`src/rtl/encoder_83_if.sv`:
```
// Request/code bundle for the registered 8-to-3 priority encoder.
// oErr is present only when ENCODER83_ONEHOT_CHECK_EN is defined.
interface encoder_83_if;
  logic       iEn;
  logic [7:0] iData;
  logic [2:0] oData;
  logic       oValid;
`ifdef ENCODER83_ONEHOT_CHECK_EN
  logic       oErr;

  modport master (
    output iEn,
    output iData,
    input  oData,
    input  oValid,
    input  oErr
  );

  modport slave (
    input  iEn,
    input  iData,
    output oData,
    output oValid,
    output oErr
  );
`else
  modport master (
    output iEn,
    output iData,
    input  oData,
    input  oValid
  );

  modport slave (
    input  iEn,
    input  iData,
    output oData,
    output oValid
  );
`endif
endinterface

```
`src/rtl/encoder_83.sv`:
```
// Registered 8-to-3 priority encoder: highest set request bit wins, one cycle latency.
// Optional one-hot checker (oErr) enabled by defining ENCODER83_ONEHOT_CHECK_EN.
module encoder_83 (
  input logic         iClk,
  input logic         iRst,
  encoder_83_if.slave bus
);

  logic [2:0] codeD, codeQ;
  logic       validD, validQ;

  // Later (higher) bits overwrite earlier ones, giving bit 7 top priority.
  always_comb begin
    codeD = 3'd0;
    for (int i = 0; i < 8; i++) begin
      if (bus.iData[i]) begin
        codeD = 3'(i);
      end
    end
  end

  assign validD = |bus.iData;

  always_ff @(posedge iClk or posedge iRst) begin
    if (iRst) begin
      codeQ  <= 3'd0;
      validQ <= 1'b0;
    end else if (bus.iEn) begin
      codeQ  <= codeD;
      validQ <= validD;
    end
  end

  assign bus.oData  = codeQ;
  assign bus.oValid = validQ;

`ifdef ENCODER83_ONEHOT_CHECK_EN
  logic       errD, errQ;
  logic [3:0] onesCount;

  // Flags both the all-zero and the multi-bit cases.
  always_comb begin
    onesCount = 4'd0;
    for (int i = 0; i < 8; i++) begin
      onesCount = onesCount + {3'd0, bus.iData[i]};
    end
  end

  assign errD = (onesCount != 4'd1);

  always_ff @(posedge iClk or posedge iRst) begin
    if (iRst) begin
      errQ <= 1'b0;
    end else if (bus.iEn) begin
      errQ <= errD;
    end
  end

  assign bus.oErr = errQ;
`endif

endmodule

```
`src/flat_wrapper.sv`:
```
// flat-port wrapper written by rule: the top's interface ports become plain ports
module encoder_83_flat 
  (iClk, iRst, bus_iEn, bus_iData, bus_oData, bus_oValid);
  encoder_83_if bus_i ();
  input logic iClk;
  input logic iRst;
  input wire logic [$bits(bus_i.iEn)-1:0] bus_iEn;
  input wire logic [$bits(bus_i.iData)-1:0] bus_iData;
  output wire logic [$bits(bus_i.oData)-1:0] bus_oData;
  output wire logic [$bits(bus_i.oValid)-1:0] bus_oValid;
  assign bus_i.iEn = bus_iEn;
  assign bus_i.iData = bus_iData;
  assign bus_oData = bus_i.oData;
  assign bus_oValid = bus_i.oValid;
  encoder_83 u_core (.iClk(iClk), .iRst(iRst), .bus(bus_i));
endmodule
```
`config.mk`:
```
export PLATFORM = ihp-sg13g2
export DESIGN_NAME = encoder_83_flat
export DESIGN_NICKNAME = d
export VERILOG_FILES = /design/src/rtl/encoder_83_if.sv /design/src/rtl/encoder_83.sv /design/src/flat_wrapper.sv
export SDC_FILE = /design/constraint.sdc
export NUM_CORES = 1
export LEC_CHECK = 0
export BUFFER_PORTS_ARGS = -buffer_cell sg13g2_buf_2
export CAP_MARGIN = 20
export CORE_AREA = 25 25 88 91
export DETAILED_ROUTE_END_ITERATION = 7
export DIE_AREA = 0 0 113 116
export GPL_TIMING_DRIVEN = 0
export PLACE_DENSITY = 0.37
export SYNTH_ARGS = -nofsm -noshare
export SYNTH_HDL_FRONTEND = slang
export SYNTH_SLANG_ARGS = --single-unit
```
`constraint.sdc`:
```
create_clock -name iClk -period 0.95 [get_ports iClk]
set_input_delay 0.0475 -clock iClk [delete_from_list [all_inputs] [get_ports iClk]]
set_output_delay 0.0475 -clock iClk [all_outputs]
set_load 0.005 [all_outputs]
```
; After elaboration in Yosys (flattened, before gate mapping)
; Cells that the tools add are included.
[totals]
out_inout_bits = 4
input_bits = 11
wordCells = 10
ff_bits = 4
[classes]
n_reduce_logical = 1
mux = 7
[op_table]
columns = cell, count
row1 = two-way mux 3 bit, 4
row2 = OR reduction 8 bit, 1
row3 = two-way mux 2 bit, 2
row4 = two-way mux 1 bit, 1

; Depth between registers and ports, before layout
; Gate-level depths: netlist of run 1.
[logic_depth]
depth_word = 7
ltp_mapped = 4
mapped_depth_nobuf = 4

; Worst setup path before layout of run 1
; Ideal clock, no wire load.
[synth_path]
path_kind = input -> register
startpoint = input bus_iData[6]
endpoint = register u_core.validQ, in the netlist u_core.bus.oValid
setup_time_ns = 0.118
t_arrival_ns = 0.397
stages = 4
slack_ns = 0.435
n_path_buf = 0
required_ns = 0.832
cell_sequence = nor4_2 -> nand4_1 -> o21ai_1 -> inv_1
[synth_via]
elab_chain_len = 1
[synth_lines]
columns = item, line_no
row1 = from (decl), flat_wrapper.sv:8  ; input wire logic [$bits(bus_i.iData)-1:0] bus_iData;
row2 = OR reduction 8 bit, encoder_83.sv:22  ; assign validD = |bus.iData;
row3 = to (signal assigned), encoder_83.sv:30  ; validQ <= validD;
row4 = to (decl), encoder_83.sv:10  ; logic validD, validQ;
; No other way between the ends.
; A chain may end at the register's enable or synchronous reset.

; Final worst setup path of run 1
; Ends and elaborated chain as after synthesis.

==> results of run 1 <==
## how the worst max path moves through the flow
stage	slack (ns)	cells after the start	endpoint
floorplan	0.44	4	u_core.bus.oValid
global placement	0.27	5	u_core.bus.oValid
detailed placement	0.27	5	u_core.bus.oValid
CTS	0.40	5	u_core.bus.oValid
global route	0.34	5	u_core.bus.oValid
finish	0.42	5	u_core.bus.oValid
## area by class of cell
type / instances / area [um^2]
repair buffers: 14 / 127
flip-flops and latches: 4 / 196
inverters: 3 / 16.3
multi-input cells: 17 / 161
fillers: 315 / 3480
clock buffers: 3 / 27.2
## layer usage
layer	vias up	GRT usage [%]
Metal1	121	-
Metal2	87	3.97
Metal3	0	1.46
Metal4	0	0
Metal5	-	0
## where the power goes
group	total, mW	switching [mW]	internal [mW]
Combinational	0.0416	0.0206	0.0211
Clock	0.104	0.0421	0.0616
Sequential	0.223	0.00243	0.221
Total	0.369	0.0651	0.303
## flip-flops by register name, summed over array words and instances, names as in the netlist
name,count
u_core.bus.oData,3
u_core.bus.oValid,1
## Yosys cell counts, drive strengths merged
cell / count
o21ai: 1
a221oi: 1
nor4: 1
nor2: 7
nand2b: 1
inv: 3
nand4: 1
nor3: 2
a21oi: 3
dfrbpq: 4
## cells by family after synthesis
family / after synthesis
DFF: 4
buffers and inverters: 3
and+or+nand+nor: 12
AOI/OAI and AO/OA: 5
## cell usage in the layout (no fill, tap or decap), drive strengths merged
cell,n
a21oi,3
a221oi,1
buf,17
dfrbpq,4
inv,3
nand2b,1
nand4,1
nor2,7
nor3,2
nor4,1
o21ai,1
## through the flow
step / setup WS (ns) / hold WS (ns) / cells / cell area [um^2] / utilization, %
finish: 0.422 / 0.113 / 41 / 528 / 13.2
global route: 0.341 / 0.124 / 41 / 528 / 13.2
CTS: 0.405 / 0.117 / 41 / 528 / 13.2
detailed placement: 0.266 / 0.257 / 38 / 501 / 12.5
global placement: 0.267 / 0.255 / 38 / 501 / 12.5
floorplan: 0.435 / 0.119 / 24 / 374 / -
## worst max-delay path, cell delays in order
cell and delay (ns):
buf_2 0.07, nor4_2 0.17, nand4_1 0.16, o21ai_1 0.07, inv_1 0.04
==> impl_results.md, run 1 <==
- Run status: complete, no violations
- Compound-Gate Fraction of Synth Area: 13.6%
- H-tree levels: 1
- Hold Crit Class: input pin to register
- Sink Count: 4
- DR WL Metal4: 0 um
- Critical path class: input pin to register
- Fin. Hold Viols: 0
- Root Driver: buf_2
- Initial antenna violation count: 0
- First-pass GRT wire length: 1.68 mm
- Crit start category: input pin
- Hold_sp: bus_iEn
- Layout Nets: 54
- Simple-Gate Fraction of Synth Area: 29.6%
- Vias/cell: 5.07
- Worst Max-Slew Pin Slew: 0.139 ns
- Final Max Slew Viols: 0
- Final setup violation count: 0
- Max Root-Sink Buffers: 2
- Core area: 0.00401 mm^2
- CP arrival: 0.55 ns
- Syn Area/Cell: 15.6 um^2
- Hold worst-path end: u_core.bus.oData[1]
- Total power: 0.369 mW
- Metal3 wire length: 357 um
- DRC viols: 0
- Synth area leaders: dfrbpq_1, nor2_1, a21oi_1
- Starting Density: 9.32%
- Antenna diodes: 0
- Max-fanout violation count: 0
- PortBufs: 14
- Seq/Total Area, Yosys: 52.4%
- Routed wire length per instance: 27.5 um
- Max Used Layer: Metal3
- Row Count: 17
- Total grt overflow: 0
- Ys Warns: 1
- Post-CTS sizing: 0
- Vias in the first global route: 214
- Final Cycle Share: 55.6%
- Worst hold stages: 2
- Worst-Skew Late Latency: 0.13 ns
- Largest family of logic cells by synthesized area: simple AND/OR/NAND/NOR gates
- DR pass1 iterations: 2
- Worst slew margin: 94.5%
- Reg-to-Reg End: u_core.bus.oValid
- Synthesized area: 374 um^2
- Final GP Congestion: 0.468
- Cells after synthesis: 24
- Detailed Place HPWL: 1.00 mm
- Num CTS Buffers: 3
- Antenna Violating Nets Remaining: 0
- Seq cells post-synth: 4
- Setup bufs post-CTS: 0
- Pleak: 216 nW
- Die W: 113 um
- Worst Path Required: 0.97 ns
- WL Metal2: 768 um
- Synth unique cells: 10
- Via Count: 208
- Post-synth top area cell: dfrbpq_1
- Layout area overhead: 41.3%
- DRT iter0 DRCs: 7
- Largest net degree at the start of global routing: 9
- Fin crit period: 0.528 ns
- Tapcells: 0
- Ratio of cells with drive above 1 in the final layout: 43.9%
- Depth of the most critical reg-to-reg path: 2
- Clock skew: 0 ns
- Hold buffer count at CTS: 0
- I/O pins: 15
- Gr usage total: 1.29%
- Routed WL: 1.13 mm
- CTS tree: built
- Mux cell area share after synthesis: 0%
- Share of Yosys cell area claimed by the top area cell type: 52.4%
- Worst Setup End Kind: register
- FF-to-FF Start: u_core.bus.oValid
- Xor and xnor fraction of the mapped netlist area: 0%
- Max_cap viols: 0
- PwrDens: 698 mW/mm^2
- Die ar.: 0.0131 mm^2
- CP max FO: 3
- Setup_tns: 0 ns
- Crit path from: bus_iData[6]
- RSZ-0062 raised after global routing: false
- Clock-pin slew on the worst setup and hold paths: 0.03 ns
- Reg-to-reg slack, setup: 0.54 ns
- Post-Syn Nets: 35
- Die Ht: 116 um
- Peak Freq: 1890 MHz
- Max VDD drop: 1.40 mV
(Power assumes the default switching activity.)
==> inputs of run 2 (changes only) <==
Settings changed: ABC_AREA set to 1, PLACE_DENSITY 0.37 to 0.38.
Clock period 0.95 ns to 0.8 ns, I/O delays scaled along.
==> run 2 against run 1 <==
Worst hold slack got worse by 0.018 ns. Clock power increased by 15%. Setup slack got worse by 0.056 ns. Largest power group unchanged.
==> impl_results.md, run 2 <==
- Run status: complete, no violations
- Max_cap viols: 0
- Seq/Total Area, Yosys: 47.4%
- CP max-delay cell: dfrbpq_1
- Antenna Violating Nets Remaining: 0
- Reg-to-Reg End: u_core.bus.oValid
- Worst slew margin: 94.5%
- Worst slack, placed: 0.274 ns
- Die ar.: 0.0131 mm^2
- Sequential cell area: 196 um^2
- Fin crit period: 0.434 ns
- Antenna diodes: 0
- Worst Max-Slew Pin Slew: 0.139 ns
- Synth area leaders: dfrbpq_1, inv_1, nand2_1
- Root Driver: buf_2
- Max VDD drop: 1.52 mV
- PwrDens: 771 mW/mm^2
- Clock-pin slew on the worst setup and hold paths: 0.03 ns
- Post-Syn Nets: 41
- Post-synth top area cell: dfrbpq_1
- H-tree levels: 1
- Max reg flops: 3
- WP depth: 1
- RSZ-0062 raised after global routing: false
- Num CTS Buffers: 3
- Cells after synthesis: 30
- Multi-input logic area: 156 um^2
- Routed wire length per instance: 22.4 um
- Final design utilization: 14.2%
- CP arrival: 0.39 ns
- Detailed Place HPWL: 955 um
- I/O pins: 15
- Setup bufs post-CTS: 0
- Routed WL: 1.05 mm
- Crit start category: register
- Final Max Slew Viols: 0
- Worst Path Required: 0.76 ns
- Layout area overhead: 37.3%
- Ys Warns: 1
- Core area: 0.00401 mm^2
- Starting Density: 10.3%
- Seq cells post-synth: 4
- Post-CTS sizing: 0
- Max Root-Sink Buffers: 2
- CP max FO: 2
- FF-to-FF Start: u_core.bus.oValid
- CP max stage delay: 0.18 ns
- Depth of the most critical reg-to-reg path: 2
- CP bufs+invs: 1
- Final Cycle Share: 54.3%
- Worst Setup Slack, final: 0.366 ns
- Cell family with most CP delay: flip-flops
- Main synth FF type: dfrbpq_1
- Gr usage total: 1.27%
- Final setup violation count: 0
- Most frequent cells in the layout: buf_2, inv_1, dfrbpq_1
- DRC viols: 0
- Clock skew: 0 ns
- Total grt overflow: 0
- Synthesized area: 414 um^2
- Synth top cells by count: inv_1, dfrbpq_1, nand2_1, nor2_1
- Placement Cell Area: 541 um^2
- First-pass GRT wire length: 1.54 mm
- Crit path capture: bus_oValid
- DR pass1 iterations: 2
- PortBufs: 14
- Vias in the first global route: 239
- Initial antenna violation count: 0
- Die W: 113 um
- Peak Freq: 2300 MHz
- Critical path class: register to primary output
- Vias/cell: 4.36
- # fillers: 312
- Setup_tns: 0 ns
- Total power: 0.438 mW
- Reg-to-reg slack, setup: 0.39 ns
- Top-count cell post-synth: inv_1
- Fin. Hold Viols: 0
- Final GP Congestion: 0.501
- Post-route cell area: 568 um^2
- Crit-path cells: buf_2
- Worst-Skew Late Latency: 0.13 ns
- Row Count: 17
- Worst Setup End Kind: primary output
- Layout Nets: 60
- CTS tree: built
- Syn Area/Cell: 13.8 um^2
- DRT iter0 DRCs: 3
- Max-fanout violation count: 0
- Die Ht: 116 um
- Commonest non-fill, non-tap cell in the layout: buf_2
- Tapcells: 0
- Largest net degree at the start of global routing: 6
- Share of Yosys cell area claimed by the top area cell type: 47.4%
- Hold Crit Class: input pin to register
- Synth unique cells: 14
- Crit path from: u_core.bus.oValid
- Via Count: 205
- Hold buffer count at CTS: 0
- Ratio of cells with drive above 1 in the final layout: 48.9%
- Sink Count: 4
- Pleak: 214 nW
-- run 2: metal layers --
layer / routed length (um) / track usage [%] / share of wire, %
Metal2: 460 / 2.50 / 44
Metal5: 0 / 0 / 0
Metal4: 0 / 0 / 0
Metal3: 592 / 2.55 / 56
-- run 2: through the flow --
step / cells / hold WS, ns
finish: 47 / 0.0951
global route: 47 / 0.0985
CTS: 47 / 0.0963
detailed placement: 44 / 0.238
global placement: 44 / 0.242
floorplan: 30 / 0.145
-- run 2: cell families after synthesis --
group / count (synthesis) / synth area share, %
simple gates: 11 / 24.6
flops: 4 / 47.4
compound gates: 5 / 13.1
buf+inv: 10 / 14.9
-- run 2: cell type report --
cell class	count	area share (%)
flip-flops and latches	4	34.5
multi-input cells	16	27.5
repair buffers	14	22.4
inverters	10	10.9
clock buffers	3	4.79
-- run 2: worst min-delay path by stage --
| stage | endpoint | cells after the start | from |
|---|---|---|---|
| 4_1_cts | u_core.bus.oData[2] | 3 | bus_iEn |
| 6_report | u_core.bus.oData[2] | 3 | bus_iEn |
| 2_1_floorplan | u_core.bus.oData[2] | 2 | bus_iEn |
| 3_3_place_gp | u_core.bus.oData[2] | 3 | bus_iEn |
| 5_1_grt | u_core.bus.oData[2] | 3 | bus_iEn |
| 3_5_place_dp | u_core.bus.oData[2] | 3 | bus_iEn |
-- run 2: power by group --
group	internal, mW	switching [mW]	total [mW]
Combinational	0.0271	0.0264	0.0536
Sequential	0.262	0.00286	0.265
Clock	0.0730	0.0467	0.120
